File: config.mk
export PLATFORM = asap7
export DESIGN_NAME = i2c_eeprom_rw_ctrl_flat
export DESIGN_NICKNAME = d
export VERILOG_FILES = /design/src/rtl/i2c_eeprom_rw_ctrl_pkg.sv /design/src/rtl/i2c_eeprom_rw_ctrl_if.sv /design/src/rtl/i2c_eeprom_rw_ctrl_cyc_timer.sv /design/src/rtl/i2c_eeprom_rw_ctrl.sv /design/src/flat_wrapper.sv
export SDC_FILE = /design/constraint.sdc
export NUM_CORES = 1
export LEC_CHECK = 0
export BUFFER_PORTS_ARGS = -buffer_cell BUFx4_ASAP7_75t_R
export CORE_MARGIN = 1
export CORE_UTILIZATION = 58
export CORNER = BC
export CTS_BUF_LIST = BUFx4_ASAP7_75t_R BUFx8_ASAP7_75t_R
export DETAILED_ROUTE_END_ITERATION = 6
export GPL_TIMING_DRIVEN = 0
export PLACE_DENSITY = 0.82
export SLEW_MARGIN = 20
export SYNTH_ARGS = -nofsm -noshare
export SYNTH_HDL_FRONTEND = slang
export SYNTH_SLANG_ARGS = --single-unit
File: constraint.sdc
# times in ps, capacitances in fF
create_clock -name sys_clk -period 430 [get_ports sys_clk]
set_input_delay 43 -clock sys_clk [delete_from_list [all_inputs] [get_ports sys_clk]]
set_output_delay 43 -clock sys_clk [all_outputs]
set_load 0.5 [all_outputs]
File: src/rtl/i2c_eeprom_rw_ctrl_pkg.sv
// Shared types and constants for the EEPROM write/read-back sequencer and its I2C driver.
// FSM encoding, transfer direction, acknowledge polarity and the cycle-timer width.
package i2c_eeprom_rw_ctrl_pkg;

    typedef enum logic [2:0] {
        IDLE    = 3'd0,
        WR_REQ  = 3'd1,
        WR_WAIT = 3'd2,
        WR_GAP  = 3'd3,
        RD_REQ  = 3'd4,
        RD_WAIT = 3'd5,
        FINISH  = 3'd6
    } state_t;

    localparam logic RW_WRITE = 1'b0;
    localparam logic RW_READ  = 1'b1;

    // i2c_ack carries the NACK flag: 1 means the slave refused a byte.
    localparam logic ACK_OK   = 1'b0;
    localparam logic ACK_NACK = 1'b1;

    // Wide enough for both the write-cycle gap and the transaction timeout.
    localparam int TMR_W = 20;

endpackage

File: src/rtl/i2c_eeprom_rw_ctrl_if.sv
// Exec/done handshake between the sequencer (master) and the I2C byte driver (slave).
interface i2c_eeprom_rw_ctrl_if;

    logic        i2c_exec;
    logic        i2c_rh_wl;
    logic [15:0] i2c_addr;
    logic [7:0]  i2c_data_w;
    logic [7:0]  i2c_data_r;
    logic        i2c_done;
    logic        i2c_ack;

    modport master (
        output i2c_exec, i2c_rh_wl, i2c_addr, i2c_data_w,
        input  i2c_data_r, i2c_done, i2c_ack
    );

    modport slave (
        input  i2c_exec, i2c_rh_wl, i2c_addr, i2c_data_w,
        output i2c_data_r, i2c_done, i2c_ack
    );

endinterface

File: src/rtl/i2c_eeprom_rw_ctrl_cyc_timer.sv
// Loadable down-counter; expired is high while the count sits at zero.
module i2c_eeprom_rw_ctrl_cyc_timer
    import i2c_eeprom_rw_ctrl_pkg::*;
(
    input  logic             sys_clk,
    input  logic             sys_rst,
    input  logic             load,
    input  logic [TMR_W-1:0] load_val,
    output logic             expired
);

    logic [TMR_W-1:0] count;

    always_ff @(posedge sys_clk) begin
        if (sys_rst) begin
            count <= '0;
        end else if (load) begin
            count <= load_val;
        end else if (count != '0) begin
            count <= count - TMR_W'(1);
        end
    end

    assign expired = (count == '0);

endmodule

File: src/rtl/i2c_eeprom_rw_ctrl.sv
// Writes BYTE_NUM bytes (data = offset) from START_ADDR, reads them back and compares,
// one single-byte I2C transaction per exec/done handshake; reports pass/fail and first bad address.
module i2c_eeprom_rw_ctrl
    import i2c_eeprom_rw_ctrl_pkg::*;
#(
    parameter logic [15:0] START_ADDR  = 16'h0000,
    parameter logic [8:0]  BYTE_NUM    = 9'd256,
    parameter logic [17:0] WR_GAP_CYC  = 18'd250000,
    parameter logic [19:0] TIMEOUT_CYC = 20'd100000
) (
    input  logic                  sys_clk,
    input  logic                  sys_rst,
    input  logic                  start,
    i2c_eeprom_rw_ctrl_if.master  bus,
    output logic                  busy,
    output logic                  rw_done,
    output logic                  rw_pass,
    output logic [15:0]           err_addr
);

    localparam logic [8:0]       LAST_OFF = BYTE_NUM - 9'd1;
    // Loading N-1 makes WR_GAP last exactly WR_GAP_CYC cycles.
    localparam logic [TMR_W-1:0] GAP_LOAD = TMR_W'(WR_GAP_CYC) - TMR_W'(1);
    localparam logic [TMR_W-1:0] TO_LOAD  = TMR_W'(TIMEOUT_CYC);

    state_t           state, state_nxt;
    logic [8:0]       offset, offset_nxt;
    logic             last;
    logic             tmr_load, tmr_expired;
    logic [TMR_W-1:0] tmr_val;
    logic             offset_clr, offset_inc;
    logic             run_start, fail, pass_set;

    i2c_eeprom_rw_ctrl_cyc_timer u_timer (
        .sys_clk  (sys_clk),
        .sys_rst  (sys_rst),
        .load     (tmr_load),
        .load_val (tmr_val),
        .expired  (tmr_expired)
    );

    assign last         = (offset == LAST_OFF);
    assign bus.i2c_exec = (state == WR_REQ) || (state == RD_REQ);
    assign rw_done      = (state == FINISH);

    always_ff @(posedge sys_clk) begin
        if (sys_rst) begin
            state <= IDLE;
        end else begin
            state <= state_nxt;
        end
    end

    always_comb begin
        state_nxt  = state;
        tmr_load   = 1'b0;
        tmr_val    = TO_LOAD;
        offset_clr = 1'b0;
        offset_inc = 1'b0;
        run_start  = 1'b0;
        fail       = 1'b0;
        pass_set   = 1'b0;
        case (state)
            IDLE: begin
                if (start) begin
                    run_start  = 1'b1;
                    offset_clr = 1'b1;
                    state_nxt  = WR_REQ;
                end
            end
            WR_REQ: begin
                tmr_load  = 1'b1;
                state_nxt = WR_WAIT;
            end
            WR_WAIT: begin
                // A done arriving together with the timeout takes priority.
                if (bus.i2c_done) begin
                    if (bus.i2c_ack == ACK_NACK) begin
                        fail = 1'b1;
                    end else begin
                        tmr_load  = 1'b1;
                        tmr_val   = GAP_LOAD;
                        state_nxt = WR_GAP;
                    end
                end else if (tmr_expired) begin
                    fail = 1'b1;
                end
            end
            WR_GAP: begin
                if (tmr_expired) begin
                    if (last) begin
                        offset_clr = 1'b1;
                        state_nxt  = RD_REQ;
                    end else begin
                        offset_inc = 1'b1;
                        state_nxt  = WR_REQ;
                    end
                end
            end
            RD_REQ: begin
                tmr_load  = 1'b1;
                state_nxt = RD_WAIT;
            end
            RD_WAIT: begin
                if (bus.i2c_done) begin
                    if ((bus.i2c_ack == ACK_NACK) || (bus.i2c_data_r != offset[7:0])) begin
                        fail = 1'b1;
                    end else if (last) begin
                        pass_set  = 1'b1;
                        state_nxt = FINISH;
                    end else begin
                        offset_inc = 1'b1;
                        state_nxt  = RD_REQ;
                    end
                end else if (tmr_expired) begin
                    fail = 1'b1;
                end
            end
            FINISH: begin
                state_nxt = IDLE;
            end
            default: begin
                state_nxt = IDLE;
            end
        endcase
        if (fail) begin
            state_nxt = FINISH;
        end
    end

    always_comb begin
        offset_nxt = offset;
        if (offset_clr) begin
            offset_nxt = '0;
        end else if (offset_inc) begin
            offset_nxt = offset + 9'd1;
        end
    end

    // Address, direction and write data are latched on entry to a request state
    // so they stay stable for the whole transaction.
    always_ff @(posedge sys_clk) begin
        if (sys_rst) begin
            offset         <= '0;
            busy           <= 1'b0;
            rw_pass        <= 1'b0;
            err_addr       <= '0;
            bus.i2c_addr   <= '0;
            bus.i2c_data_w <= '0;
            bus.i2c_rh_wl  <= RW_WRITE;
        end else begin
            offset <= offset_nxt;
            if (run_start) begin
                busy     <= 1'b1;
                rw_pass  <= 1'b0;
                err_addr <= '0;
            end
            if (state == FINISH) begin
                busy <= 1'b0;
            end
            if (pass_set) begin
                rw_pass <= 1'b1;
            end
            if (fail) begin
                err_addr <= bus.i2c_addr;
            end
            if (state_nxt == WR_REQ) begin
                bus.i2c_addr   <= START_ADDR + 16'(offset_nxt);
                bus.i2c_data_w <= offset_nxt[7:0];
                bus.i2c_rh_wl  <= RW_WRITE;
            end else if (state_nxt == RD_REQ) begin
                bus.i2c_addr  <= START_ADDR + 16'(offset_nxt);
                bus.i2c_rh_wl <= RW_READ;
            end
        end
    end

endmodule

File: src/flat_wrapper.sv
// flat-port wrapper written by rule: the top's interface ports become plain ports
module i2c_eeprom_rw_ctrl_flat import i2c_eeprom_rw_ctrl_pkg::*;
#(
    parameter logic [15:0] START_ADDR  = 16'h0000,
    parameter logic [8:0]  BYTE_NUM    = 9'd256,
    parameter logic [17:0] WR_GAP_CYC  = 18'd250000,
    parameter logic [19:0] TIMEOUT_CYC = 20'd100000
)
  (sys_clk, sys_rst, start, busy, rw_done, rw_pass, err_addr, bus_i2c_exec, bus_i2c_rh_wl, bus_i2c_addr, bus_i2c_data_w, bus_i2c_data_r, bus_i2c_done, bus_i2c_ack);
  i2c_eeprom_rw_ctrl_if bus_i ();
  input  logic sys_clk;
  input  logic sys_rst;
  input  logic start;
  output logic busy;
  output logic rw_done;
  output logic rw_pass;
  output logic [15:0] err_addr;
  output wire logic [$bits(bus_i.i2c_exec)-1:0] bus_i2c_exec;
  output wire logic [$bits(bus_i.i2c_rh_wl)-1:0] bus_i2c_rh_wl;
  output wire logic [$bits(bus_i.i2c_addr)-1:0] bus_i2c_addr;
  output wire logic [$bits(bus_i.i2c_data_w)-1:0] bus_i2c_data_w;
  input wire logic [$bits(bus_i.i2c_data_r)-1:0] bus_i2c_data_r;
  input wire logic [$bits(bus_i.i2c_done)-1:0] bus_i2c_done;
  input wire logic [$bits(bus_i.i2c_ack)-1:0] bus_i2c_ack;
  assign bus_i2c_exec = bus_i.i2c_exec;
  assign bus_i2c_rh_wl = bus_i.i2c_rh_wl;
  assign bus_i2c_addr = bus_i.i2c_addr;
  assign bus_i2c_data_w = bus_i.i2c_data_w;
  assign bus_i.i2c_data_r = bus_i2c_data_r;
  assign bus_i.i2c_done = bus_i2c_done;
  assign bus_i.i2c_ack = bus_i2c_ack;
  i2c_eeprom_rw_ctrl #(.START_ADDR(START_ADDR), .BYTE_NUM(BYTE_NUM), .WR_GAP_CYC(WR_GAP_CYC), .TIMEOUT_CYC(TIMEOUT_CYC)) u_core (.sys_clk(sys_clk), .sys_rst(sys_rst), .start(start), .bus(bus_i), .busy(busy), .rw_done(rw_done), .rw_pass(rw_pass), .err_addr(err_addr));
endmodule
File: asap7_excerpts/config.mk
# Excerpt of asap7/config.mk
# The design's config.mk overrides what is set with ?=.
export DONT_USE_CELLS          = *x1p*_ASAP7* *xp*_ASAP7*
export DONT_USE_CELLS          += SDF* ICG*
export IO_PLACER_H             ?= M4
export IO_PLACER_V             ?= M5
export MIN_ROUTING_LAYER       ?= M2
export MIN_CLK_ROUTING_LAYER   ?= M4
export MAX_ROUTING_LAYER       ?= M7
File: asap7_excerpts/tech.lef
# Excerpt of asap7/lef/asap7_tech_1x_201209.lef
LAYER M2
  TYPE ROUTING ;
  DIRECTION HORIZONTAL ;
  WIDTH 0.018 ;
  PITCH 0.045 0.036 ;
END M2
LAYER M3
  TYPE ROUTING ;
  DIRECTION VERTICAL ;
  PITCH 0.036 ;
  WIDTH 0.018 ;
END M3
LAYER M4
  TYPE ROUTING ;
  DIRECTION HORIZONTAL ;
  PITCH 0.048 ;
  WIDTH 0.024 ;
END M4
LAYER M5
  TYPE ROUTING ;
  DIRECTION VERTICAL ;
  PITCH 0.048 ;
  WIDTH 0.024 ;
END M5
LAYER M6
  TYPE ROUTING ;
  DIRECTION HORIZONTAL ;
  PITCH 0.064 ;
  WIDTH 0.032 ;
END M6
LAYER M7
  TYPE ROUTING ;
  DIRECTION VERTICAL ;
  PITCH 0.064 ;
  WIDTH 0.032 ;
  TYPE ROUTING ;
  DIRECTION VERTICAL ;
END M7
# Excerpt of asap7/lef/asap7sc7p5t_28_R_1x_220121a.lef
SITE asap7sc7p5t
  CLASS CORE ;
  SIZE 0.054 BY 0.270 ;
END asap7sc7p5t
File: asap7_excerpts/setRC.tcl
# Excerpt of asap7/setRC.tcl
# Resistance in kohm and capacitance in fF, per um of wire. Final timing uses extracted values instead.
set_layer_rc -layer M2 -resistance 4.62311E-02 -capacitance 1.84542E-01
set_layer_rc -layer M3 -resistance 3.63251E-02 -capacitance 1.53955E-01
set_layer_rc -layer M4 -resistance 2.03083E-02 -capacitance 1.89434E-01
set_layer_rc -layer M5 -resistance 1.93005E-02 -capacitance 1.71593E-01
set_layer_rc -layer M6 -resistance 1.18619E-02 -capacitance 1.76146E-01
set_layer_rc -layer M7 -resistance 1.25311E-02 -capacitance 1.47030E-01
set_wire_rc -signal -resistance 3.23151E-02 -capacitance 1.73323E-01
set_wire_rc -clock -resistance 5.13971E-02 -capacitance 1.44549E-01
File: asap7_excerpts/cells.lib
/* An excerpt, not the whole library; the values are those that the flow read. It holds, for a
   selection of cell families, the type with the most total area after synthesis of run 1. It also
   covers part of the worst setup path after layout of run 1. Delay tables are given for some arcs
   of that path, cut to the rows and columns near its slews and loads. Where several tables fit an
   arc's edges, the slowest sets its delay; tables that set no delay on this path are left out. The
   other tables are samples, cut to their first index points. Units and nominal conditions, the same
   in each file, are given once. Everything else is left out. */
/* asap7/lib/NLDM/asap7sc7p5t_AO_RVT_FF_nldm_211120.lib.gz */
library (asap7sc7p5t_AO_RVT_FF_nldm_211120) {
  delay_model : table_lookup;
  capacitive_load_unit (1,ff);
  leakage_power_unit : "1pW";
  time_unit : "1ps";
  voltage_unit : "1V";
  input_threshold_pct_fall : 50;
  input_threshold_pct_rise : 50;
  nom_temperature : 0;
  nom_voltage : 0.77;
  output_threshold_pct_fall : 50;
  output_threshold_pct_rise : 50;
  slew_lower_threshold_pct_fall : 10;
  slew_lower_threshold_pct_rise : 10;
  slew_upper_threshold_pct_fall : 90;
  slew_upper_threshold_pct_rise : 90;
  operating_conditions (PVT_0P77V_0C) {
    process : 1;
    temperature : 0;
    voltage : 0.77;
  }
  lu_table_template (delay_template_7x7_x1) {
    variable_1 : input_net_transition;
    variable_2 : total_output_net_capacitance;
  }
  cell (AO222x2_ASAP7_75t_R) {
    area : 0.17496;
    pin (Y) {
      direction : output;
      function : "(A1 * A2) + (B1 * B2) + (C1 * C2)";
      timing () {
        related_pin : "B2";
        timing_sense : positive_unate;
        timing_type : combinational;
        when : "(A1 * !A2 * B1 * C1 * !C2)";
        cell_fall (delay_template_7x7_x1) {
          index_1 ("5, 10, 20");
          index_2 ("1.44, 2.88");
          values ( \
            "30.3932, 33.5369", \
            "31.5812, 34.7253", \
            "33.8546, 37.0012" \
          );
        }
      }
    }
    pin (A1) {
      direction : input;
      capacitance : 0.612009;
    }
    pin (A2) {
      direction : input;
      capacitance : 0.577875;
    }
    pin (B1) {
      direction : input;
      capacitance : 0.608173;
    }
    pin (B2) {
      direction : input;
      capacitance : 0.561761;
    }
    pin (C1) {
      direction : input;
      capacitance : 0.652363;
    }
    pin (C2) {
      direction : input;
      capacitance : 0.609353;
    }
  }
}
/* asap7/lib/NLDM/asap7sc7p5t_INVBUF_RVT_FF_nldm_220122.lib.gz */
library (asap7sc7p5t_INVBUF_RVT_FF_nldm_211120) {
  lu_table_template (delay_template_7x7_x1) {
    variable_1 : input_net_transition;
    variable_2 : total_output_net_capacitance;
  }
  cell (BUFx6f_ASAP7_75t_R) {
    area : 0.1458;
    pin (Y) {
      direction : output;
      function : "A";
      timing () {
        related_pin : "A";
        timing_sense : positive_unate;
        timing_type : combinational;
        cell_fall (delay_template_7x7_x1) {
          index_1 ("5, 10, 20, 40");
          index_2 ("2.88, 5.76, 11.52");
          values ( \
            "11.6621, 13.293, 16.0337", \
            "13.3651, 14.9841, 17.745", \
            "16.4406, 18.0847, 20.795", \
            "20.8547, 22.59, 25.426" \
          );
        }
      }
    }
    pin (A) {
      direction : input;
      capacitance : 1.33316;
    }
  }
}
/* asap7/lib/NLDM/asap7sc7p5t_OA_RVT_FF_nldm_211120.lib.gz */
library (asap7sc7p5t_OA_RVT_FF_nldm_211120) {
  lu_table_template (delay_template_7x7_x1) {
    variable_1 : input_net_transition;
    variable_2 : total_output_net_capacitance;
  }
  cell (OA211x2_ASAP7_75t_R) {
    area : 0.11664;
    pin (Y) {
      direction : output;
      function : "(A1 * B * C) + (A2 * B * C)";
      timing () {
        related_pin : "B";
        timing_sense : positive_unate;
        timing_type : combinational;
        when : "(A1 * A2 * C)";
        cell_fall (delay_template_7x7_x1) {
          index_1 ("5, 10, 20");
          index_2 ("1.44, 2.88, 5.76, 11.52");
          values ( \
            "25.5709, 28.4498, 33.0229, 40.6906", \
            "27.1545, 30.0301, 34.6137, 42.2793", \
            "30.2822, 33.1619, 37.7473, 45.4664" \
          );
        }
      }
    }
    pin (A1) {
      direction : input;
      capacitance : 0.541166;
    }
    pin (A2) {
      direction : input;
      capacitance : 0.570419;
    }
    pin (B) {
      direction : input;
      capacitance : 0.437017;
    }
    pin (C) {
      direction : input;
      capacitance : 0.447261;
    }
  }
  cell (OA21x2_ASAP7_75t_R) {
    area : 0.10206;
    leakage_power () {
      value : 118.393;
    }
    pin (Y) {
      direction : output;
      function : "(A1 * B) + (A2 * B)";
    }
    pin (A1) {
      direction : input;
      capacitance : 0.618357;
    }
    pin (A2) {
      direction : input;
      capacitance : 0.64849;
    }
    pin (B) {
      direction : input;
      capacitance : 0.636321;
    }
  }
}
/* asap7/lib/NLDM/asap7sc7p5t_SIMPLE_RVT_FF_nldm_211120.lib.gz */
library (asap7sc7p5t_SIMPLE_RVT_FF_nldm_250407) {
  lu_table_template (delay_template_7x7) {
    variable_1 : input_net_transition;
    variable_2 : total_output_net_capacitance;
  }
  cell (AND2x2_ASAP7_75t_R) {
    area : 0.08748;
    cell_leakage_power : 91.3895;
    leakage_power () {
      value : 91.3895;
    }
    pin (Y) {
      direction : output;
      function : "(A * B)";
    }
    pin (A) {
      direction : input;
      capacitance : 0.565527;
    }
    pin (B) {
      direction : input;
      capacitance : 0.577011;
    }
  }
  cell (OR4x1_ASAP7_75t_R) {
    area : 0.10206;
    pin (Y) {
      direction : output;
      function : "(A) + (B) + (C) + (D)";
      timing () {
        related_pin : "B";
        timing_sense : positive_unate;
        timing_type : combinational;
        cell_fall (delay_template_7x7) {
          index_1 ("5, 10, 20");
          index_2 ("0.72, 1.44, 2.88");
          values ( \
            "23.7375, 26.6206, 31.3224", \
            "24.6858, 27.5613, 32.2623", \
            "26.8262, 29.6945, 34.3977" \
          );
        }
      }
    }
    pin (A) {
      direction : input;
      capacitance : 0.65693;
    }
    pin (B) {
      direction : input;
      capacitance : 0.613645;
    }
    pin (C) {
      direction : input;
      capacitance : 0.612334;
    }
    pin (D) {
      direction : input;
      capacitance : 0.630443;
    }
  }
}
/* asap7/lib/NLDM/asap7sc7p5t_SEQ_RVT_FF_nldm_220123.lib */
library (asap7sc7p5t_SEQ_RVT_FF_nldm_220123) {
  lu_table_template (delay_template_7x7) {
    variable_1 : input_net_transition;
    variable_2 : total_output_net_capacitance;
  }
  power_lut_template (passive_power_template_7x1) {
    variable_1 : input_transition_time;
  }
  cell (DFFHQNx1_ASAP7_75t_R) {
    area : 0.2916;
    leakage_power () {
      value : 150.698;
    }
    pin (QN) {
      direction : output;
      function : "IQN";
      timing () {
        related_pin : "CLK";
        timing_sense : non_unate;
        timing_type : rising_edge;
        cell_fall (delay_template_7x7) {
          index_1 ("10, 20");
          index_2 ("0.72, 1.44, 2.88");
          values ( \
            "33.746, 37.3171, 43.095", \
            "36.461, 40.0331, 45.8049" \
          );
        }
      }
    }
    pin (CLK) {
      direction : input;
      capacitance : 0.52201;
      internal_power () {
        when : "(!D * !QN)";
        fall_power (passive_power_template_7x1) {
          index_1 ("5, 10");
          values ( \
            "0.729938, 0.724046" \
          );
        }
      }
    }
    pin (D) {
      direction : input;
      capacitance : 0.62135;
    }
    ff (IQN,IQNN) {
      clocked_on : "CLK";
      next_state : "!D";
    }
  }
}
Word level (Yosys, flattened, before mapping):

Index checks and enable logic that the tools add are counted.

* equality and inequality tests: 10
* reductions and logical operators: 12
* add/sub/neg operators: 2
* mux-type cells: 45

Operators by type and width (count)
* $mux 20: 4
* $mux 9: 4
* $mux 16: 2
* $mux 3: 8
* $logic_not 20->1: 1
* $mux 1: 20
* $reduce_bool 20->1: 1
* $sub 20x1->20 const B: 1
* $mux 18: 1
* $pmux 3 s6: 1
* $eq 3x3->1 const B: 4
* $add 9x1->9 const B: 1
* $eq 9x8->1 const B: 1
* $ne 8x8->1: 1
* $pmux 1 s2: 4
* $reduce_bool 2->1: 4
* $eq 3x1->1 const B: 2
* $eq 3x2->1 const B: 2
* $reduce_or 2->1: 3
* $logic_not 3->1: 1
* $logic_or 1x1->1: 2
* $mux 2: 1

* bits of input ports: 13
* word-level logic and storage cells: 78
* output and inout port bits: 45
* register bits: 68

Depth between registers and ports, before layout:

Gate-level depths: netlist of run 1.

* word-level depth: 9
* mapped depth: 9
* depth with buffers taken out: 8

Hierarchy:

From an unflattened synthesis of run 1, not the netlist that was laid out.

* cell total of the unflattened synthesis: 389
* area, all modules: 50.243 µm²

Modules (own cells, without submodules)
* i2c_eeprom_rw_ctrl: sequential area each 11.956 µm², instances 1, cells an instance 280, area an instance 33.869 µm²
* i2c_eeprom_rw_ctrl_cyc_timer: sequential area each 5.832 µm², instances 1, cells an instance 109, area an instance 16.373 µm²

Worst setup path before layout of run 1:

OpenSTA, ideal clock, no wires.

* kind: reg-to-reg
* start point: register u_core.offset[1]
* end point: register u_core.bus.i2c_addr[6] (netlist name)
* setup slack: 179.8 ps
* setup time: 15.1 ps
* data arrival time: 235.2 ps
* data required time: 414.9 ps
* stages on the path, launching flop included: 9
* buffers on the path: 1
* clock period less this slack: 250.2 ps
* cells stage by stage: DFFHQNx1 -> BUFx6f -> OR4x1 -> OR3x1 -> OR4x2 -> OA211x2 -> XNOR2x2 -> AND3x2 -> AO21x2

* longest elaborated chain between the ends: 9
* elaborated cells between the ends (all ways): 29
* those cells by class: add/sub (1); eq/ne (4); mux (22); reduce/logical (2)

Ends and longest elaborated chain
* from (decl): line i2c_eeprom_rw_ctrl.sv:27 `logic [8:0] offset, offset_nxt;`
* from (signal assigned): line i2c_eeprom_rw_ctrl.sv:152 `offset <= offset_nxt;`
* $eq 9x8->1 or $ne 8x8->1 (tied branches): line i2c_eeprom_rw_ctrl.sv:42, i2c_eeprom_rw_ctrl.sv:106
* $mux 1 or $logic_or 1x1->1 (tied branches): line i2c_eeprom_rw_ctrl.sv:91, i2c_eeprom_rw_ctrl.sv:108, i2c_eeprom_rw_ctrl.sv:106
* $mux 1: line i2c_eeprom_rw_ctrl.sv:106 `if ((bus.i2c_ack == ACK_NACK) || (bus.i2c_data_r != offset[7:0])) begin`
* $mux 1: line i2c_eeprom_rw_ctrl.sv:105 `if (bus.i2c_done) begin`
* $pmux 1 s2: line i2c_eeprom_rw_ctrl.sv:63 `case (state)`
* $mux 9: line i2c_eeprom_rw_ctrl.sv:135 `end else if (offset_inc) begin`
* $mux 9: line i2c_eeprom_rw_ctrl.sv:133 `if (offset_clr) begin`
* $mux 9: line i2c_eeprom_rw_ctrl.sv:171 `end else if (state_nxt == RD_REQ) begin`
* $mux 9: line i2c_eeprom_rw_ctrl.sv:167 `if (state_nxt == WR_REQ) begin`

Several ways; a longest one is shown, not always the timed one. The select of a mux whose other input is x is not followed.
A chain may end at the register's enable or synchronous reset.

Final worst setup path of run 1:

* start point: register u_core.offset[1]
* end point: register u_core.bus.i2c_addr[3] (netlist name)

* longest elaborated chain between the ends: 9
* elaborated cells between the ends (all ways): 29
* those cells by class: add/sub (1); eq/ne (4); mux (22); reduce/logical (2)

Ends and longest elaborated chain (line)
* $eq 9x8->1 or $ne 8x8->1 (tied branches): i2c_eeprom_rw_ctrl.sv:42, i2c_eeprom_rw_ctrl.sv:106
* $mux 1 or $logic_or 1x1->1 (tied branches): i2c_eeprom_rw_ctrl.sv:91, i2c_eeprom_rw_ctrl.sv:108, i2c_eeprom_rw_ctrl.sv:106
* $mux 1: i2c_eeprom_rw_ctrl.sv:106
* $mux 1: i2c_eeprom_rw_ctrl.sv:105
* $pmux 1 s2: i2c_eeprom_rw_ctrl.sv:63
* $mux 9: i2c_eeprom_rw_ctrl.sv:135
* $mux 9: i2c_eeprom_rw_ctrl.sv:133
* $mux 9: i2c_eeprom_rw_ctrl.sv:171
* $mux 9: i2c_eeprom_rw_ctrl.sv:167

Several ways; a longest one is shown, not always the timed one. The select of a mux whose other input is x is not followed.

Cells and area after synthesis of run 1, for the excerpt's cell types:

Cells by type
* DFFHQNx1: count 61, total area 17.788 µm²
* OA21x2: count 23, total area 2.347 µm²
* AND2x2: count 25, total area 2.187 µm²
* OA211x2: count 17, total area 1.983 µm²
* OR4x1: count 3, total area 0.306 µm²
* BUFx6f: count 2, total area 0.292 µm²
* AO222x2: count 1, total area 0.175 µm²
* other types (36): count 255, total area 23.911 µm²
* total: count 387, total area 48.989 µm²

Slew, load and delay along the final worst setup path of run 1:

Loads are pin plus wire capacitance. Wire resistance can move a delay away from a plain table lookup.

* kind: reg-to-reg
* launch clock arrival: 44.8 ps

Arcs
* DFFHQNx1: arc CLK->QN, edges rise->fall, wire delay to the input 0.0 ps, input transition 15.7 ps, fanout 1, load 1.39 fF, cell delay 38.6 ps
* BUFx6f: arc A->Y, edges fall->fall, wire delay to the input 0.1 ps, input transition 17.0 ps, fanout 8, load 9.15 fF, cell delay 18.0 ps
* AO222x2: arc B2->Y, edges fall->fall, wire delay to the input 1.9 ps, input transition 13.8 ps, fanout 1, load 0.66 fF, cell delay 30.7 ps
* OR4x1: arc B->Y, edges fall->fall, wire delay to the input 0.0 ps, input transition 9.1 ps, fanout 1, load 1.00 fF, cell delay 25.6 ps
* OR5x1: arc B->Y, edges fall->fall, wire delay to the input 0.1 ps, input transition 11.3 ps, fanout 1, load 0.76 fF, cell delay 29.0 ps
* OA211x2: arc B->Y, edges fall->fall, wire delay to the input 0.1 ps, input transition 11.4 ps, fanout 3, load 3.54 fF, cell delay 31.2 ps
* OR2x6: arc A->Y, edges fall->fall, wire delay to the input 0.4 ps, input transition 17.1 ps, fanout 3, load 5.02 fF, cell delay 23.1 ps
* BUFx6f: arc A->Y, edges fall->fall, wire delay to the input 0.4 ps, input transition 10.4 ps, fanout 10, load 7.53 fF, cell delay 15.3 ps
* OA211x2: arc A1->Y, edges fall->fall, wire delay to the input 1.4 ps, input transition 11.5 ps, fanout 1, load 0.98 fF, cell delay 22.8 ps
* AO21x2: arc B->Y, edges fall->fall, wire delay to the input 0.1 ps, input transition 9.9 ps, fanout 1, load 0.94 fF, cell delay 18.4 ps

* data arrival time: 302.2 ps
* data required time: 473.6 ps
* setup slack: 171.4 ps

==> run summary, run 1 <==
The CTS clock-pin slew for the worst setup and hold paths came out at 16 ps. Gates resized during post-CTS repair numbered 0. The number of nets in the layout came out at 466. The worst-case clock buffer depth is 2. VDD sags by at most 0.00525 V. The number of instances in the synthesized netlist is 387.

In the routed layout, each cell is associated on average with a via count of 6.66. Counting flops and latches in the post-synthesis netlist gives 61. The max-slew violation count is 0. The signal on the critical path passes through BUFx6f -> AO222x2 -> OR4x1 -> OR5x1 -> OA211x2 -> OR2x6 -> BUFx6f -> OA211x2 -> AO21x2. The detail-routed net length per standard cell is 1.71 microns. The TritonCTS buffer count came out at 9.

The remaining antenna violation count is 0. Row generation in the floorplan step produced 33 rows. The post-synthesis instance area is 49.0 sq um. On the critical path the largest part of the delay comes from compound AO/OA/AOI/OAI gates.

Synthesis instantiated 43 different standard cells from the library. In this run the tightest slew margin relative to its limit is 0.836. The via count of the first global-routing pass came out at 3,222. The total overflow left after global routing is 0. The setup violation total in the final timing report came out at 0.

The area of the multi-input gates is 26.7 sq um. The region available for standard cell placement spans 81.3 sq um. The starting utilization of the core area is 0.602. Measured along the x axis, the die boundary spans 11.2 microns. The die outline height came out at 11.2 microns. The yosys synthesis warning count came out at 1. Each instance of the synthesized netlist takes up on average 0.127 sq um. The post-cts hold buffer count came out at 0.

The final count of hold timing violations is 0. For this run, the register share of the synthesized area comes to 0.363. The global-route wire length before repair came out at 1470 microns. Setup repair after global routing left no endpoint under its margin. TritonCTS built the clock tree. The number of diodes added for antenna fixing came out at 0. The final clock skew came out at 2.92 ps. The number of instances on the worst hold path is 2. The area growth from synthesis to layout came out at 17.2%. The maximum cell stage delay along the critical path is 39 ps. STA classifies the critical path startpoint as a flop. For this design the ratio of total power to cell area is 16,800 nW/um^2.

Pin placement for this block handled 58 I/O pins. The sum of net half-perimeters after detailed placement came out at 707 microns. The leakage power of the design is 39.2 nW. The pre-CTS setup slack came out at 165 ps. The share of flip-flops with an asynchronous set or reset after synthesis came out at 0. The later-pin clock latency in the skew report is 46 ps.

The critical path in this run is classified as flop to flop. The final layout contains routed wiring with a total length of 894 microns. The iteration-0 DRC count of the detailed router came out at 94. The start point of the critical path is u_core.offset[1]$_SDFF_PP0_.

At the worst endpoint, the required time is 474 ps. Entering global routing, the biggest net connects 11 pins. The startpoint identified for the worst hold timing path is sys_rst.

The share of final-layout standard cells stronger than drive strength 1 came out at 0.437. Setup slack on the critical path of the routed design comes to 171 ps. The number of I/O port buffers came out at 42. The number of vias after detailed routing came out at 3,490. The global placer's final weighted congestion came out at 0.534. The area enclosed by the die boundary came out at 125 sq um. The flow ran to the end, and the final reports show no timing, DRC or antenna violations. For the final routed database, the setup TNS stands at 0 ps. CTS built an H-tree with a depth of 3.

The largest fanout of any net on the critical path is 10. The filler cell count in the final layout came out at 428. The number of logic stages on the critical path including buffering is 9.

The tool flagged a number of max-cap violations equal to 0. The arrival time of data at the critical path endpoint is 302 ps. The detailed-router iteration count before antenna repair came out at 3. The time the final worst path needs with I/O delays and setup is 259 ps.

After detailed routing, the number of remaining DRC violations is 0. Of the available clock period, the critical path in the final layout requires 0.601. The clock root buffer is BUFx4. The highest-delay cell along the critical path is DFFHQNx1. The sequential cell area came out at 17.8 sq um. The worst setup path is captured at a flop. The total routing resource utilization after global routing came out at 0.0902. The worst hold path belongs to the class primary input to flop.

The count of clock tree sinks is 61. Once the clock tree was built, the setup fixing pass inserted 0 buffers. In this run the critical register-to-register path is launched from u_core.offset[1]$_SDFF_PP0_. The buffering stage count on the worst path with inverters included came out at 2.

The dominant register cell in the synthesized netlist is DFFHQNx1. Static timing analysis puts the maximum clock frequency at 3870 MHz. Counting cells, the worst reg-to-reg path comes to 9. For the pin with the worst max-slew slack, the measured transition is 52.5 ps.
-- through the flow --
step | utilization | cell area [sq um] | power (W) | hold slack (ps) | instances
3_5_place_dp | 0.686 | 55.8 | 0.000812 | 42.3 | 508
2_1_floorplan | - | 49.6 | 0.000757 | 39.1 | 400
4_1_cts | 0.706 | 57.4 | 0.000966 | 12.7 | 524
6_report | 0.706 | 57.4 | 0.000966 | 12.4 | 524
3_3_place_gp | 0.686 | 55.8 | 0.000807 | 42.5 | 508
5_1_grt | 0.706 | 57.4 | 0.000996 | 12.8 | 524
-- final timing paths --
kind / endpoint / slack [ps]
worst max register to register: u_core.bus.i2c_addr[3]$_SDFFE_PP0P_ / 171
worst min register to register: u_core.busy$_SDFFE_PP0P_ / 43
worst min-delay path: u_core.busy$_SDFFE_PP0P_ / 12
worst max-delay path: u_core.bus.i2c_addr[3]$_SDFFE_PP0P_ / 171
-- kinds of logic (layout without fill, tap and decap cells) --
| logic type | Yosys count | count (layout) | synth area share |
|---|---|---|---|
| other | 1 | 14 | 0.000893 |
| AND/OR/NAND/NOR | 141 | 141 | 0.272 |
| buffers and inverters | 78 | 136 | 0.0920 |
| XOR/XNOR | 24 | 24 | 0.0795 |
| AO/OA/AOI/OAI | 82 | 82 | 0.192 |
| flip-flops | 61 | 61 | 0.363 |
-- synthesized netlist by cell type (8+ instances only) --
master | number | area share
AND2x2 | 25 | 0.045
AND3x1 | 25 | 0.045
AND4x1 | 16 | 0.033
AO21x1 | 10 | 0.018
AO21x2 | 8 | 0.017
BUFx2 | 27 | 0.040
DFFHQNx1 | 61 | 0.36
INVx1 | 46 | 0.041
NAND2x1 | 11 | 0.020
NOR2x1 | 24 | 0.043
OA211x2 | 17 | 0.040
OA21x2 | 23 | 0.048
OR3x1 | 16 | 0.029
XNOR2x2 | 12 | 0.039
XOR2x2 | 9 | 0.029
-- power by group --
part | switching [W] | internal (W) | total (W)
sequential | 0.0000396 | 0.000287 | 0.000327
clock | 0.0000798 | 0.0000798 | 0.000160
combinational | 0.000225 | 0.000255 | 0.000480
-- cell type report --
cell class,instances,share of cell area
timing repair buffer,42,0.0747
tap,66,0.0335
sequential,61,0.310
multi-input combinational,247,0.464
clock buffer,12,0.0239
tie,14,0.0107
buffer,31,0.0424
inverter,47,0.0361
clock inverter,4,0.00457
-- layout by cell type (no fill, tap or decap), types with 2 or more instances in the layout --
cell	synthesis	layout
NOR3x1	2	2
OA21x2	23	23
INVx2	1	3
INVx3	0	2
AO21x2	8	8
XOR2x2	9	9
BUFx6f	2	2
AND4x2	2	2
AND4x1	16	16
BUFx3	2	2
XNOR2x2	12	12
AND2x2	25	25
OR3x1	16	16
AND5x1	5	5
AND3x2	2	2
OAI21x1	4	4
NAND3x1	2	2
AO22x1	2	2
AO32x1	6	6
OA211x2	17	17
NOR2x1	24	24
OR4x1	3	3
AO21x1	10	10
AND3x1	25	25
AOI21x1	4	4
BUFx2	27	27
XNOR2x1	3	3
TIELOx1	1	14
INVx1	46	46
BUFx8	0	2
OR2x2	4	4
BUFx4	0	52
DFFHQNx1	61	61
NAND2x1	11	11
-- sequential cells by signal (all words and copies together), names as in the netlist --
name,flops
u_core.err_addr,9
u_core.bus.i2c_data_w,8
u_core.u_timer.count,20
u_core.busy,1
u_core.bus.i2c_addr,9
u_core.bus.i2c_rh_wl,1
u_core.state,3
u_core.offset,9
u_core.rw_pass,1
-- metal layers --
| layer | global-route usage | wire length, microns | vias to the layer above |
|---|---|---|---|
| M5 | 0.0273 | 26 | 0 |
| M2 | 0.225 | 376 | 1805 |
| M1 | - | - | 1434 |
| M4 | 0.0315 | 100 | 36 |
| M7 | 0 | 0 | - |
| M3 | 0.159 | 390 | 215 |
| M6 | 0 | 0 | 0 |
No activity file was read; power rests on OpenSTA's default activity.
==> run 2, diff against run 1 <==
--- a/config.mk
+++ b/config.mk
@@ -5,14 +5,15 @@
 export SDC_FILE = /design/constraint.sdc
 export NUM_CORES = 1
 export LEC_CHECK = 0
+export ABC_AREA = 1
 export BUFFER_PORTS_ARGS = -buffer_cell BUFx4_ASAP7_75t_R
 export CORE_MARGIN = 1
-export CORE_UTILIZATION = 58
+export CORE_UTILIZATION = 54
 export CORNER = BC
 export CTS_BUF_LIST = BUFx4_ASAP7_75t_R BUFx8_ASAP7_75t_R
 export DETAILED_ROUTE_END_ITERATION = 6
 export GPL_TIMING_DRIVEN = 0
-export PLACE_DENSITY = 0.82
+export PLACE_DENSITY = 0.8
 export SLEW_MARGIN = 20
 export SYNTH_ARGS = -nofsm -noshare
 export SYNTH_HDL_FRONTEND = slang
==> constraint.sdc (replaced) <==
# times in ps, capacitances in fF
create_clock -name sys_clk -period 210 [get_ports sys_clk]
set_input_delay 21 -clock sys_clk [delete_from_list [all_inputs] [get_ports sys_clk]]
set_output_delay 21 -clock sys_clk [all_outputs]
set_load 0.5 [all_outputs]
==> run summary, run 2 <==
The starting utilization of the core area came out at 0.560 (was 0.602). The via count of the first global-routing pass is 3,943 (was 3,222). The M3 usage is 0.200 (was 0.159).

The cell area after placement came to 61.9 sq um (was 55.8 sq um). The number of instances in the synthesized netlist is 451 (was 387). Leading cell types in the layout, fill and taps excluded: INVx1 (57), DFFHQNx1 (56), BUFx3 (55) (was DFFHQNx1 (61), BUFx4 (52), INVx1 (46)). The relative contribution of the clock network to total power was 0.120 (was 0.165). The dominant register cell in the synthesized netlist is DFFHQNx1 (unchanged). The synthesized area per cell came out at 0.121 sq um (was 0.127 sq um). The largest fanout of any net on the critical path came out at 8 (was 10). The placeable core region came to 97.1 sq um (was 81.3 sq um).

Top cells by area in the synthesized netlist: DFFHQNx1 (33%), NOR2x1 (10%), NAND2x1 (5.6%), AND2x2 (5.5%), INVx1 (5.4%) (was DFFHQNx1 (36%), OA21x2 (4.8%), AND2x2 (4.5%), AND3x1 (4.5%), NOR2x1 (4.3%)). The highest attainable clock frequency was 3980 MHz (was 3870 MHz). The most used routing layer is M3 (was M2). The M4 usage in global routing came to 0.0282 (was 0.0315).

The total routing resource utilization after global routing came out at 0.0899 (was 0.0902). The share of flip-flops with an asynchronous set or reset after synthesis came out at 0 (unchanged). The TritonCTS buffer count is 9 (unchanged). The yosys synthesis warning count came out at 1 (unchanged).

The dominant combinational cell family by area after synthesis is simple AND/OR/NAND/NOR gates (unchanged). The global-route wire length before repair came out at 1730 microns (was 1470 microns). The reported max-cap violation count came to 0 (unchanged).

The number of cell rows came out at 36 (was 33). The pre-CTS setup slack came to -72.6 ps (was 165 ps). The die outline height is 12.0 microns (was 11.2 microns). The sequential share of power was 0.281 (was 0.338). Unrepaired setup endpoints after global routing: yes (was no). The final non-filler cell total is 666 (was 524). The arrival time of data at the critical path endpoint is 289 ps (was 302 ps). The most common cell in the netlist is INVx1 (was DFFHQNx1). The utilization after layout is 0.747 (was 0.706). The sum of net half-perimeters after detailed placement is 754 microns (was 707 microns). The count of clock tree sinks is 61 (unchanged). The power density relative to cell area is 35,700 nW/um^2 (was 16,800 nW/um^2). The largest area contributor in the netlist is DFFHQNx1 (unchanged).

The iteration-0 DRC count of the detailed router came to 63 (was 94). The final clock skew was 3.26 ps (was 2.92 ps). The max-slew violation count is 0 (unchanged). The parity-gate share of the synthesized area counting xor and xnor cells came to 0.0413 (was 0.0795). The total routed wirelength came out at 1100 microns (was 894 microns). The overflow left after global routing is 0 (unchanged). The final instance area is 72.5 sq um (was 57.4 sq um).

The number of different library cells in the post-synthesis netlist came out at 29 (was 43). The setup violation total in the final timing report came out at 40 (was 0). The share of Yosys cell area claimed by the top area cell type came out at 0.327 (was 0.363). The remaining antenna violation count came out at 0 (unchanged). The area enclosed by the die boundary is 145 sq um (was 125 sq um). The fraction of M2 tracks used by global routing is 0.179 (was 0.225). The clock root buffer is BUFx4 (unchanged).

The net switching power of the design was 0.00103 W (was 0.000344 W). The area fraction in and, or, nand and nor cells after synthesis is 0.347 (was 0.272). The number of placed instances with taps included is 579 (was 508). The chip width came out at 12.0 microns (was 11.2 microns). The number of flip-flops in the largest register came out at 20 (unchanged). The detailed-route vias per instance is 6.04 (was 6.66).

Status: finished with violations (was finished, final reports clean). The share of the yosys chip area belonging to registers was 0.327 (was 0.363). The combinational share of power is 0.599 (was 0.496).

The final count of hold timing violations is 0 (unchanged). The final reports fail on setup timing. The kind of end point of the critical path is a flop (unchanged). The later-pin clock latency in the skew report is 46 ps (about the same). The CTS clock-pin slew for the worst setup and hold paths is 16 ps (about the same). The switching part of the total power is 0.397 (was 0.356). The leakage power of the design came out at 53.2 nW (was 39.2 nW). The path type of the worst setup path is flop to flop (unchanged). The number of diodes added for antenna fixing is 0 (unchanged). The share of final-layout standard cells stronger than drive strength 1 was 0.476 (was 0.437).

The number of vias after detailed routing came out at 4,025 (was 3,490). The worst-case clock buffer depth came out at 2 (unchanged). The register bit total from synthesis came out at 61 (unchanged). The detailed-router iteration count before antenna repair came out at 4 (was 3). The peak ir drop on the vdd network came to 0.0180 V (was 0.00525 V). The global placer's final weighted congestion is 0.543 (was 0.534). The element type at the critical path start is a flop (unchanged). The worst-case headroom to the max-slew limit came out at 0.846 (was 0.836). The time the final worst path needs with I/O delays and setup is 251 ps (was 259 ps).

The clock tree from TritonCTS was built (unchanged). Synth top cells by count: INVx1 (67), NOR2x1 (65), DFFHQNx1 (61) (was DFFHQNx1 (61), INVx1 (46), BUFx2 (27)). The final critical-path share of the clock period was 1.20 (was 0.601).

The number of placed I/O pins is 58 (unchanged). The largest register by flop count is u_core.u_timer.count (unchanged). The largest net degree at the start of global routing came to 12 (was 11). The post-layout worst setup margin is -41.4 ps (was 171 ps).

The leading cell type in the layout, fill and taps excluded is INVx1 (was DFFHQNx1). The synthesized-area fraction occupied by ao, oa, aoi and oai cells was 0.191 (was 0.192). The post-synthesis instance area is 54.4 sq um (was 49.0 sq um). The number of nets in the layout was 602 (was 466).

The worst hold-check path type is primary input to flop (unchanged). The sum of negative setup slack is -1207 ps (was 0 ps). The internal cell power is 0.00156 W (was 0.000622 W). The post-detailed-route DRC marker count came out at 0 (unchanged). The data required time of the critical path came to 247 ps (was 474 ps). The transition time of the tightest slew-check pin was 49.2 ps (was 52.5 ps). The maximum level of the CTS H-tree came to 3 (unchanged).

The detail-routed net length per standard cell is 1.65 microns (was 1.71 microns). The area share of fa/ha/maj cells after synthesis came out at 0 (unchanged). The area growth from synthesis to layout is 33.5% (was 17.2%). The number of I/O port buffers is 43 (was 42).
-- run 2: changes by cell type in the layout (fill, tap and decap cells not counted), moves of 15 or more --
cell | before | now
NAND2x1 | 11 | 27
NOR2x1 | 24 | 51
NOR2x2 | 1 | 22
AOI21x1 | 4 | 22
OR3x1 | 16 | 0
BUFx3 | 2 | 55
OAI21x1 | 4 | 21
BUFx6f | 2 | 17
-- run 2: cell families after synthesis --
group           count (synthesis)
xor+xnor                       14
buf+inv                        96
flops                          61
compound gates                 89
simple gates                  190
other cells                     1
-- run 2: timing repair --
action | CTS | global route
pin swaps | 48 | 48
endpoints found under the hold margin | 1 | 0
endpoints found under the setup margin | 56 | 49
resized for setup | 37 | 26
gates cloned | 3 | 0
hold buffers | 1 | 0
setup buffers | 48 | 20
-- run 2: metrics by stage --
step	power [W]	hold WS [ps]
global route	0.00266	7.28
detailed placement	0.00200	40.7
global placement	0.00199	40.2
floorplan	0.00182	25.9
finish	0.00259	7.68
CTS	0.00248	7.49
-- run 2: path summary, 6_finish.rpt --
kind                                                             from                                    end  slack, ps  cells past startpoint
worst max-delay path             u_core.u_timer.count[7]$_SDFFE_PP0P_    u_core.bus.i2c_addr[2]$_SDFFE_PP0P_        -41                     14
worst min-delay path                                          sys_rst  u_core.bus.i2c_data_w[2]$_SDFFE_PP0P_          8                      4
worst max register to register   u_core.u_timer.count[7]$_SDFFE_PP0P_    u_core.bus.i2c_addr[2]$_SDFFE_PP0P_        -41                     14
worst min register to register  u_core.bus.i2c_data_w[1]$_SDFFE_PP0P_  u_core.bus.i2c_data_w[1]$_SDFFE_PP0P_         41                      1
-- run 2: cell type report --
class                           count  area, sq um
Tie cell                           14        0.612
Timing Repair Buffer              113         11.3
Fill cell                         477         24.6
Inverter                           71         3.38
Buffer                             25         2.25
Sequential cell                    61         17.9
Multi-Input combinational cell    294         33.4
Clock buffer                       10         1.09
Clock inverter                      6        0.452
Tap cell                           72         2.10
-- run 2: power groups by stage --
stage / clock, W / combinational (W) / sequential [W]
after CTS: 0.000311 / 0.00144 / 0.000726
after global placement: 0 / 0.00123 / 0.000759
final: 0.000310 / 0.00155 / 0.000726
after floorplan: 0 / 0.00107 / 0.000752
after detailed placement: 0 / 0.00124 / 0.000762
after global routing: 0.000325 / 0.00161 / 0.000731
-- run 2: worst max-delay path: stages, from the launching register on --
cell	delay [ps]
DFFHQNx1	41
NAND2x1	15
NOR2x1	14
NAND2x2	15
NOR2x2	11
NAND2x2	18
AND2x4	17
AOI21x1	14
INVx2	15
NAND2x2	10
NOR2x2	12
INVx2	9
NAND2x2	22
NOR2x1	14
NOR2x1	9
-- run 2: routing by layer --
layer	up-vias	wire length, microns
M1	1683	-
M2	2129	382
M5	0	35
M6	0	0
M4	42	75
M3	171	607
M7	-	0
